## config.mk

```make
export PLATFORM = asap7
export DESIGN_NAME = mmio_bus
export DESIGN_NICKNAME = d
export VERILOG_FILES = /design/src/rtl/mmio_pkg.sv /design/src/rtl/mmio_decode.sv /design/src/rtl/mmio_bus.sv
export SDC_FILE = /design/constraint.sdc
export NUM_CORES = 1
export LEC_CHECK = 0
export ABC_AREA = 1
export BUFFER_PORTS_ARGS = -buffer_cell BUFx2_ASAP7_75t_R
export CAP_MARGIN = 20
export CORE_ASPECT_RATIO = 0.9
export CORE_MARGIN = 1.2
export CORE_UTILIZATION = 30
export CORNER = BC
export CTS_BUF_LIST = BUFx8_ASAP7_75t_R
export CTS_CLUSTER_SIZE = 40
export DETAILED_ROUTE_END_ITERATION = 10
export GPL_ROUTABILITY_DRIVEN = 0
export PLACE_DENSITY = 0.55
export SYNTH_ARGS = -nofsm -noshare
export SYNTH_HDL_FRONTEND = slang
export SYNTH_SLANG_ARGS = --single-unit
export TNS_END_PERCENT = 10
```

## constraint.sdc

```tcl
# times in ps, capacitances in fF
create_clock -name sys_clk -period 570 [get_ports sys_clk]
set_input_delay 28.5 -clock sys_clk [delete_from_list [all_inputs] [get_ports sys_clk]]
set_output_delay 28.5 -clock sys_clk [all_outputs]
set_load 10 [all_outputs]
```

## src/rtl/mmio_pkg.sv

```systemverilog
// mmio_bus shared definitions: window defaults,
// FSM state encoding and device slot numbering.
package mmio_pkg;

    localparam logic [31:0] MMIO_BASE_DEF = 32'hFFFF_0000;
    localparam logic [31:0] MMIO_MASK_DEF = 32'hFFFF_0000;

    typedef enum logic [1:0] {
        ST_IDLE = 2'd0,
        ST_WAIT = 2'd1,
        ST_RESP = 2'd2
    } state_e;

    localparam int SLOT_SWITCH = 0;
    localparam int SLOT_ROM    = 1;
    localparam int SLOT_LED    = 2;
    localparam int SLOT_UART   = 3;

endpackage

```

## src/rtl/mmio_decode.sv

```systemverilog
// mmio_bus address decoder: window match and
// device slot index extraction.
module mmio_decode
    import mmio_pkg::*;
#(
    parameter int          N_DEV     = 4,
    parameter logic [31:0] MMIO_BASE = MMIO_BASE_DEF,
    parameter logic [31:0] MMIO_MASK = MMIO_MASK_DEF,
    parameter int          DEV_SHIFT = 8,
    parameter int          IDX_W     = 4
) (
    input  logic [31:0]      addr,
    output logic             in_window,
    output logic [IDX_W-1:0] idx,
    output logic             idx_valid
);

    localparam logic [31:0] N_DEV_U = 32'(N_DEV);

    // Window match, slot field extraction, slot range check
    always_comb begin
        in_window = (addr & MMIO_MASK) == MMIO_BASE;
        idx       = addr[DEV_SHIFT +: IDX_W];
        idx_valid = 32'(idx) < N_DEV_U;
    end

endmodule

```

## src/rtl/mmio_bus.sv

```systemverilog
// mmio_bus: MMIO router with registered req/done
// handshake, timeout and error responses.
module mmio_bus
    import mmio_pkg::*;
#(
    parameter int          N_DEV     = 4,
    parameter logic [31:0] MMIO_BASE = MMIO_BASE_DEF,
    parameter logic [31:0] MMIO_MASK = MMIO_MASK_DEF,
    parameter int          DEV_SHIFT = 8,
    parameter int          IDX_W     = 4,
    parameter int          TIMEOUT   = 255
) (
    input  logic                sys_clk,
    input  logic                rst_n,
    input  logic                mmio_read,
    input  logic                mmio_write,
    input  logic [31:0]         mmio_addr,
    input  logic [31:0]         mmio_write_data,
    output logic                mmio_done,
    output logic [31:0]         mmio_read_data,
    output logic                mmio_err,
    output logic [N_DEV-1:0]    dev_req,
    output logic                dev_we,
    output logic [31:0]         dev_addr,
    output logic [31:0]         dev_wdata,
    input  logic [N_DEV-1:0]    dev_done,
    input  logic [N_DEV*32-1:0] dev_rdata
);

    localparam logic [15:0] CNT_LAST = 16'(TIMEOUT - 1);

    state_e             state_q, state_d;
    logic               done_q, done_d;
    logic               err_q, err_d;
    logic [31:0]        rdata_q, rdata_d;
    logic [N_DEV-1:0]   req_q, req_d;
    logic               we_q, we_d;
    logic [31:0]        addr_q, addr_d;
    logic [31:0]        wdata_q, wdata_d;
    logic [IDX_W-1:0]   idx_q, idx_d;
    logic [15:0]        cnt_q, cnt_d;

    logic               in_window;
    logic [IDX_W-1:0]   idx;
    logic               idx_valid;
    logic               accept;
    logic               bad_req;
    logic               sel_done;
    logic [31:0]        sel_rdata;
    logic               expired;

    mmio_decode #(
        .N_DEV     (N_DEV),
        .MMIO_BASE (MMIO_BASE),
        .MMIO_MASK (MMIO_MASK),
        .DEV_SHIFT (DEV_SHIFT),
        .IDX_W     (IDX_W)
    ) u_decode (
        .addr      (mmio_addr),
        .in_window (in_window),
        .idx       (idx),
        .idx_valid (idx_valid)
    );

    // Request qualification and selected-slot done/data mux
    always_comb begin
        accept    = in_window && (mmio_read || mmio_write);
        bad_req   = (mmio_read && mmio_write) || !idx_valid;
        expired   = cnt_q == CNT_LAST;
        sel_done  = 1'b0;
        sel_rdata = '0;
        for (int k = 0; k < N_DEV; k++) begin
            if (idx_q == IDX_W'(k)) begin
                sel_done  = dev_done[k];
                sel_rdata = dev_rdata[32*k +: 32];
            end
        end
    end

    // State register
    always_ff @(posedge sys_clk or negedge rst_n) begin
        if (!rst_n) state_q <= ST_IDLE;
        else        state_q <= state_d;
    end

    // Next-state logic
    always_comb begin
        state_d = state_q;
        unique case (state_q)
            ST_IDLE: if (accept) state_d = bad_req ? ST_RESP : ST_WAIT;
            ST_WAIT: if (sel_done || expired) state_d = ST_RESP;
            ST_RESP: state_d = ST_IDLE;
            default: state_d = ST_IDLE;
        endcase
    end

    // Output and datapath next values
    always_comb begin
        done_d  = 1'b0;
        err_d   = 1'b0;
        rdata_d = '0;
        req_d   = req_q;
        we_d    = we_q;
        addr_d  = addr_q;
        wdata_d = wdata_q;
        idx_d   = idx_q;
        cnt_d   = cnt_q;
        unique case (state_q)
            ST_IDLE: begin
                if (accept && bad_req) begin
                    done_d = 1'b1;
                    err_d  = 1'b1;
                end else if (accept) begin
                    for (int k = 0; k < N_DEV; k++) begin
                        req_d[k] = idx == IDX_W'(k);
                    end
                    we_d    = mmio_write;
                    addr_d  = mmio_addr;
                    wdata_d = mmio_write_data;
                    idx_d   = idx;
                    cnt_d   = '0;
                end
            end
            ST_WAIT: begin
                if (sel_done) begin
                    done_d  = 1'b1;
                    rdata_d = we_q ? 32'h0 : sel_rdata;
                    req_d   = '0;
                end else if (expired) begin
                    done_d = 1'b1;
                    err_d  = 1'b1;
                    req_d  = '0;
                end else begin
                    cnt_d = cnt_q + 16'd1;
                end
            end
            default: ;
        endcase
    end

    // Datapath and output registers
    always_ff @(posedge sys_clk or negedge rst_n) begin
        if (!rst_n) begin
            done_q  <= 1'b0;
            err_q   <= 1'b0;
            rdata_q <= '0;
            req_q   <= '0;
            we_q    <= 1'b0;
            addr_q  <= '0;
            wdata_q <= '0;
            idx_q   <= '0;
            cnt_q   <= '0;
        end else begin
            done_q  <= done_d;
            err_q   <= err_d;
            rdata_q <= rdata_d;
            req_q   <= req_d;
            we_q    <= we_d;
            addr_q  <= addr_d;
            wdata_q <= wdata_d;
            idx_q   <= idx_d;
            cnt_q   <= cnt_d;
        end
    end

    assign mmio_done      = done_q;
    assign mmio_err       = err_q;
    assign mmio_read_data = rdata_q;
    assign dev_req        = req_q;
    assign dev_we         = we_q;
    assign dev_addr       = addr_q;
    assign dev_wdata      = wdata_q;

endmodule

```

### After elaboration in Yosys (flattened, before gate mapping)

Index checks and enable logic that the tools add are counted.
W data, S select, Z words.

| word-level totals | value |
|---|---|
| latch bits | 0 |
| flip-flop bits (word level) | 125 |
| memory bits (writable) | 0 |
| memories kept | 0 |
| input port bits | 200 |
| word-level logic and storage cells | 74 |
| output and inout bits | 103 |
| ROM bits | 0 |

| cells by class | value |
|---|---|
| shifts and indexed selects | 0 |
| multiplexer cells | 31 |
| $mul | 0 |
| bitwise gates (word level) | 1 |
| add/subtract/negate cells | 1 |
| equality and inequality tests | 15 |
| reduce and logical (&&, ||, !) cells | 15 |
| divide/modulo/power cells | 0 |
| $lt $le $gt $ge | 1 |

Operators by type and width:

| operator | number |
|---|---|
| $mux W32 | 7 |
| $mux W16 | 4 |
| $pmux W16 S2 | 1 |
| $add A16 B1 Y16 const B | 1 |
| $eq A16 B16 Y1 const B | 1 |
| $eq A16 B8 Y1 const B | 1 |
| $eq A4 B2 Y1 const B | 4 |
| $mux W4 | 4 |
| $ne A2 B2 Y1 const B | 5 |
| $eq A4 B1 Y1 const B | 2 |
| $logic_not A4 Y1 | 2 |
| $mux W1 | 8 |
| $pmux W4 S2 | 1 |
| $mux W2 | 3 |
| $reduce_and A5 Y1 | 1 |
| $lt A4 B3 Y1 const B | 1 |
| $pmux W1 S2 | 2 |
| $pmux W2 S2 | 1 |
| $reduce_and A4 Y1 | 1 |
| $logic_and A1 B1 Y1 | 3 |
| $logic_or A1 B1 Y1 | 3 |
| $ne A3 B3 Y1 const B | 1 |
| $reduce_and A3 Y1 | 1 |
| $eq A2 B1 Y1 const B | 1 |
| 5 further kinds | 5 |

### Logic depth before layout (Yosys ltp)

Gate-level depths: netlist of the first run.

| depth | value |
|---|---|
| depth in word-level cells | 8 |
| gate-level depth with buffers | 11 |

### Modules after synthesis

A second synthesis of the first run with hierarchy kept.

| second synthesis, totals | value |
|---|---|
| cells, all modules | 742 |
| area, all modules | 100.675 µm² |

By module, submodules not included:

| module | times used | area each (µm²) | seq. area each (µm²) | cells each |
|---|---|---|---|---|
| mmio_bus | 1 | 98.925 | 47.385 | 722 |
| mmio_decode | 1 | 1.750 | 0.000 | 20 |

### Worst setup path before layout of the first run

Ideal clock, no wire load.

| path | value |
|---|---|
| path type | reg-to-reg |
| start point | register cnt_q[4] |
| end point | register cnt_q[14] |
| arrival time | 193.3 ps |
| cell stages (with the launch flop) | 10 |
| library setup time | 15.4 ps |
| clock period less this slack | 208.7 ps |
| setup slack | 361.3 ps |
| cell sequence | DFFASRHQNx1 > NOR2x2 > NAND2x2 > NOR2x1 > AOI21x1 > INVx3 > OAI21x1 > BUFx6f > NAND2x2 > OAI21x1 |

| between the ends | value |
|---|---|
| longest elaborated chain between the ends | 4 |
| elaborated cells on any way between the ends | 7 |

RTL lines:

| item | line | text |
|---|---|---|
| from (decl) | mmio_bus.sv:41 | `logic [15:0] cnt_q, cnt_d;` |
| from (signal assigned) | mmio_bus.sv:162 | `cnt_q <= cnt_d;` |
| $add A16 B1 Y16 | mmio_bus.sv:134 | `cnt_d = cnt_q + 16'd1;` |
| $mux W16 | mmio_bus.sv:129 | `end else if (expired) begin` |
| $mux W16 | mmio_bus.sv:125 | `if (sel_done) begin` |
| $pmux W16 S2 | mmio_bus.sv:108 | `unique case (state_q)` |

Several ways; a longest one is shown, not always the timed one. The select of a mux whose other input is x is not followed.
A chain may end at the register's enable or synchronous reset.

==> metrics.md, run 1 <==
| Metric | Value |
|---|---|
| Status | complete, no violations |
| Sw Share | 34.5% |
| Clock Power Share | 49.2% |
| Top cells by area, synth | DFFASRHQNx1 (46%), INVx1 (5.5%), NAND2x1 (5.1%), AND3x1 (4.7%), AO21x1 (4.5%) |
| Total die area | 425 um2 |
| Synthesized instance count | 692 |
| DR vias | 8053 |
| MaxCap Viol Count | 0 |
| CP Class | reg -> reg |
| Critical path arrival | 386 ps |
| # diodes | 0 |
| CP required | 604 ps |
| Slowest CP cell | OR3x2 |
| Initial DRC Count | 204 |
| Worst r2r src | dev_addr[8] |
| Final Setup Violations | 0 |
| Worst relative slew slack | 30.7% |
| Syn_area_per_cell | 0.144 um2 |
| M4 GRT Util | 3.54% |
| Area delta synth->final | 39.2% |
| Busiest grt layer | M2 |
| Grt total ovfl | 0 |
| Ys flop type | DFFASRHQNx1 |
| Pint | 408 uW |
| Top-count cell post-synth | INVx1 |
| Fraction of registers with async set/reset | 100% |
| Root Driver | BUFx8 |
| Max Slew Vio Count | 0 |
| RSZ-0062 raised after global routing | false |
| Flops & latches, synth | 121 |
| Layout Nets | 1383 |
| Post-synth top cells | INVx1 (126), DFFASRHQNx1 (121), NAND2x1 (58) |
| VDD IR-drop max | 2.13 mV |
| Starting Density | 30.6% |
| Htree depth | 4 |
| Comb power frac | 16.2% |
| LEAKAGE | 69.6 nW |
| Synth cell types | 32 |
| Largest net degree at the start of global routing | 122 |
| Core area | 325 um2 |
| Setup ws final | 218 ps |
| Worst-path cell chain | INVx3, NAND2x2, NOR3x1, NOR2x1, INVx1, NOR2x1, OR3x2, AOI21x1, BUFx2 |
| Clock transition at path regs | 13 ps |
| Die Ht | 19.7 um |
| Hold Vio Cnt, Final | 0 |
| First-pass GRT wire length | 4100 um |
| Vias in the first global route | 7683 |
| M2 Usage GRT | 17.0% |
| Sequential power share | 34.7% |
| Synth top area share | 46.1% |
| Crit end category | flip-flop |
| Final core area utilization | 42.6% |
| Most common cell on crit path | NOR2x1 |
| Critical Path Source Type | flip-flop |
| Max Clock Freq | 2.84 GHz |
| DRC | 0 |
| Setup TNS Final | 0 ps |
| Site Rows | 63 |
| Worst skew pair latency | 48 ps |
| Biggest area consumer among synthesized cells | DFFASRHQNx1 |
| Port buffer count | 302 |
| First-pass iteration count of the detailed router | 4 |
| Yosys Warn Count | 1 |
| HPWL Detailed | 2030 um |
| Power per Cell Area | 4510 nW/um2 |
| Total GRT Usage | 7.64% |
| Num Clock Sinks | 121 |
| Per-cell routed wire length | 2.05 um |
| Register area share after synthesis | 46.1% |
| Period utilization | 61.7% |
| Worst path max stage delay | 88 ps |
| Via density | 6.09 |
| CTS buffer count | 17 |
| Grt M3 use | 14.2% |
| Worst Tran Pin Value | 222 ps |
| Mapped Area | 99.4 um2 |
| Tmin final | 352 ps |
| Final Skew | 3.30 ps |
| TritonCTS clock tree | done |
| CP Max Fanout | 32 |
| DP Worst Slack | 236 ps |
| Switching Power | 215 uW |
| Hold slack | 0.150 ps |
| Maximum buffer depth of the clock tree | 2 |
| Ports | 303 |
| Layout cell share with drive strength beyond 1 | 41.8% |
| Hold Path Class | in -> async |
| DRT Wirelength | 2710 um |
| Die W | 21.6 um |
| Total power | 623 uW |
| Routed Antenna Nets | 0 |
| Worst setup path start | dev_addr[8] |
-- stage by stage --
stage               cells  cell area [um2]
floorplan             812              105
global placement     1202              126
detailed placement   1202              126
CTS                  1319              138
global route         1322              138
finish               1322              138
-- worst paths after layout --
path / to / slack, ps / cells after the start
setup / recovery: mmio_read_data[30] / 218 / 9
hold / removal: dev_req[2] / 0.1 / 3
setup reg to reg: mmio_read_data[30] / 218 / 9
hold reg to reg: dev_addr[16] / 38 / 1
max in group asynchronous: dev_wdata[8] / 480 / 4
min in group sys_clk: dev_addr[4] / 3 / 3
-- kinds of logic after synthesis --
kind of cell,count (synthesis),share of synthesized area (%)
flip-flops,121,46.1
AND/OR/NAND/NOR,234,24.6
AO/OA/AOI/OAI,163,19.0
buffers and inverters,173,10.2
other,1,0.0440
-- cells in the final DEF, fill, tap and decap left out, types with 22 or more instances in the layout --
cell,n
AND3x1,53
AO21x1,51
AO32x1,27
AOI21x1,26
BUFx2,388
DFFASRHQNx1,121
INVx1,127
NAND2x1,58
NAND2x2,22
NOR2x1,38
NOR2x2,25
OAI21x1,27
TIEHIx1,121
-- power groups by stage --
stage | sequential, mW | combinational [mW] | clock (mW)
floorplan | 0.218 | 0.0497 | 0
global placement | 0.221 | 0.0877 | 0
detailed placement | 0.221 | 0.0880 | 0
CTS | 0.216 | 0.0999 | 0.313
global route | 0.217 | 0.106 | 0.324
finish | 0.216 | 0.101 | 0.307
-- registers in the layout, indices dropped and copies added, names as in the netlist --
signal          count
mmio_read_data     32
mmio_err            1
dev_wdata          32
dev_addr           32
dev_we              1
dev_req             4
state_q             2
cnt_q              16
mmio_done           1
-- critical path: cells and delay by family, from the launching register on --
| kind | cells | cell delay [ps] |
|---|---|---|
| AND/OR/NAND/NOR | 5 | 138 |
| AO/OA/AOI/OAI | 1 | 27 |
| flip-flops | 1 | 76 |
| buffers and inverters | 3 | 70 |
-- per-layer routing --
metal	share of wire (%)	up-vias	wire [um]
M7	0	-	0
M6	0	0	0
M5	6.7	2	180
M4	12	179	324
M3	45	497	1210
M2	37	4262	995
M1	-	3113	-
-- area by class of cell --
class / count / area [um2]
tie cells: 121 / 5.29
repair buffers: 394 / 29.1
inverters: 131 / 5.83
clock inverters: 15 / 2.26
flip-flops and latches: 121 / 45.9
clock buffers: 17 / 2.97
fillers: 1738 / 187
multi-input cells: 397 / 43.4
well taps: 126 / 3.67
-- what timing repair did --
item,4_1_cts,5_1_grt
setup buffers,0,0
hold buffers,85,2
endpoints found under the hold margin,62,9
setup endpoints to repair,0,0
gates resized for setup,0,0
Power figures use the tool's default switching activity.
==> run 2, diff against run 1 <==
PLACE_DENSITY = 0.57   (was 0.55)
clock period = 290 ps   (was 570 ps; I/O delays follow)
==> run 2 against run 1 <==
Against the previous run: largest cell class unchanged; die area unchanged; clock skew up 0.12 ps; largest power group unchanged; global-route usage up 0.45 points; sequential power up 96%.
==> metrics.md, run 2 (same netlist as run 1, synthesis figures left out) <==
| Metric | Value |
|---|---|
| Area delta synth->final | 50.1% |
| Max Slew Vio Count | 0 (unchanged) |
| Worst path max stage delay | 51 ps (-37 ps) |
| LEAKAGE | 77.8 nW (+12%) |
| Post-cts sizing count | 0 (unchanged) |
| Total die area | 425 um2 (unchanged) |
| Worst skew pair latency | 48 ps (about the same) |
| Port buffer count | 302 (unchanged) |
| Grt total ovfl | 0 (unchanged) |
| Via density | 6.05 (-0.71%) |
| Largest net degree at the start of global routing | 61 (-50%) |
| Vias in the first global route | 8564 (+11%) |
| DP Worst Slack | 53.2 ps (-183 ps) |
| Num Clock Sinks | 121 (unchanged) |
| Setup TNS Final | 0 ps (unchanged) |
| Routed wire length on M3 | 1270 um (+5.5%) |
| MaxCap Viol Count | 0 (unchanged) |
| Status | complete, no violations |
| Die Ht | 19.7 um (unchanged) |
| Total GRT Usage | 8.08% (+0.45 points) |
| Hold slack | 2.31 ps (+2.16 ps) |
| Layout Nets | 1529 (+11%) |
| Htree depth | 4 (unchanged) |
| Core area | 325 um2 (unchanged) |
| Final Skew | 3.42 ps (+0.123 ps) |
| DR vias | 8879 (+10%) |
| Starting Density | 30.6% (unchanged) |
| Slowest CP cell | INVx1 |
| Worst-path cell chain | NAND2x2, NOR2x2, BUFx3, NAND2x1, INVx1, AOI221x1, BUFx2, NOR2x2, BUFx2 |
| Root Driver | BUFx8 |
| First-pass GRT wire length | 4380 um (+6.7%) |
| Commonest non-fill, non-tap cell in the layout | BUFx2 |
| Maximum buffer depth of the clock tree | 2 (unchanged) |
| Site Rows | 63 (unchanged) |
| Period utilization | 88.1% (+26 points) |
| CP required | 324 ps (-280 ps) |
| Layout cell share with drive strength beyond 1 | 48.1% (+6.3 points) |
| First-pass iteration count of the detailed router | 4 (unchanged) |
| Critical Path Source Type | flip-flop |
| Critical path arrival | 290 ps (-97 ps) |
| Routed Antenna Nets | 0 (unchanged) |
| Max Clock Freq | 3.91 GHz (+38%) |
| CTS buffer count | 17 (unchanged) |
| Setup ws final | 34.5 ps (-184 ps) |
| TritonCTS clock tree | done |
| CP Class | reg -> reg |
| Final Setup Violations | 0 (unchanged) |
| # diodes | 0 (unchanged) |
| Tmin final | 256 ps (-96.3 ps) |
| Hold Vio Cnt, Final | 0 (unchanged) |
| CP Max Fanout | 29 (-9.4%) |
| VDD IR-drop max | 4.34 mV (+100%) |
| Power per Cell Area | 8440 nW/um2 (+87%) |
| Largest delay share family, worst path | buffers and inverters |
| Initial DRC Count | 208 (+2.0%) |
| CP Buf/Inv Count | 4 (+1) |
| DRT Wirelength | 2850 um (+5.4%) |
| Die W | 21.6 um (unchanged) |
| DRC | 0 (unchanged) |
| Hold Path Class | in -> async |
| Worst Tran Pin Value | 113 ps (-109 ps) |
| RSZ-0062 raised after global routing | false |
| Crit end category | flip-flop |
| Worst relative slew slack | 64.7% (+34 points) |
| HPWL Detailed | 2090 um (+3.2%) |
| WL M4 | 336 um (+3.7%) |
| Per-cell routed wire length | 1.94 um (-5.1%) |
| Clock transition at path regs | 13 ps (about the same) |
| Ports | 303 (unchanged) |
| WL M2 | 1040 um (+4.4%) |
| Most frequent cells in the layout | BUFx2 (524), INVx1 (127), DFFASRHQNx1 (121), TIEHIx1 (121), NAND2x1 (58) |
## run 2: cell type report
| cell class | count | area [um2] |
|---|---|---|
| inverters | 131 | 5.83 |
| repair buffers | 540 | 39.9 |
| clock buffers | 17 | 2.97 |
| well taps | 126 | 3.67 |
| multi-input cells | 397 | 43.4 |
| flip-flops and latches | 121 | 45.9 |
| clock inverters | 15 | 2.23 |
| tie cells | 121 | 5.29 |
| fillers | 1731 | 176 |
## run 2: stage by stage
step	instances	instance area, um2	utilization (%)	power [mW]
final	1468	149	45.9	1.26
after global routing	1468	149	45.9	1.31
after CTS	1468	149	45.9	1.27
after detailed placement	1213	128	39.3	0.609
after global placement	1213	128	39.3	0.608
after floorplan	812	105	-	0.526
## run 2: tightest hold or removal path, cell delays in order
cell	delay [ps]
BUFx2	10
BUFx2	11
BUFx3	14
BUFx6f	22
## run 2: metal layers
layer / vias up / global-route usage, % / part of all wire, %
M1: 3405 / - / -
M2: 4709 / 18.1 / 36
M3: 564 / 15.1 / 45
M4: 197 / 3.20 / 12
M5: 4 / 3.51 / 7.2
M6: 0 / 0 / 0
M7: - / 0 / 0
## run 2: report_power, final
part	total (mW)	leakage, nW	internal (mW)	switching (mW)
Sequential	0.423	12.9	0.406	0.0174
Combinational	0.234	61.2	0.121	0.113
Clock	0.603	3.65	0.299	0.303
Total	1.26	77.8	0.826	0.434
## run 2: path summary, 6_finish.rpt
| check | startpoint | endpoint | slack (ps) | cells after the start |
|---|---|---|---|---|
| setup / recovery | dev_addr[11] | mmio_read_data[18] | 34 | 9 |
| hold / removal | rst_n | cnt_q[10] | 2 | 4 |
| setup reg to reg | dev_addr[11] | mmio_read_data[18] | 34 | 9 |
| hold reg to reg | dev_addr[26] | dev_addr[26] | 37 | 1 |
| max in group asynchronous | rst_n | dev_wdata[1] | 249 | 4 |
| min in group sys_clk | dev_rdata[67] | mmio_read_data[3] | 4 | 5 |
## run 2: what timing repair did
action	in CTS	in global routing
setup buffers	0	0
hold endpoints to repair	107	0
hold buffers	223	0
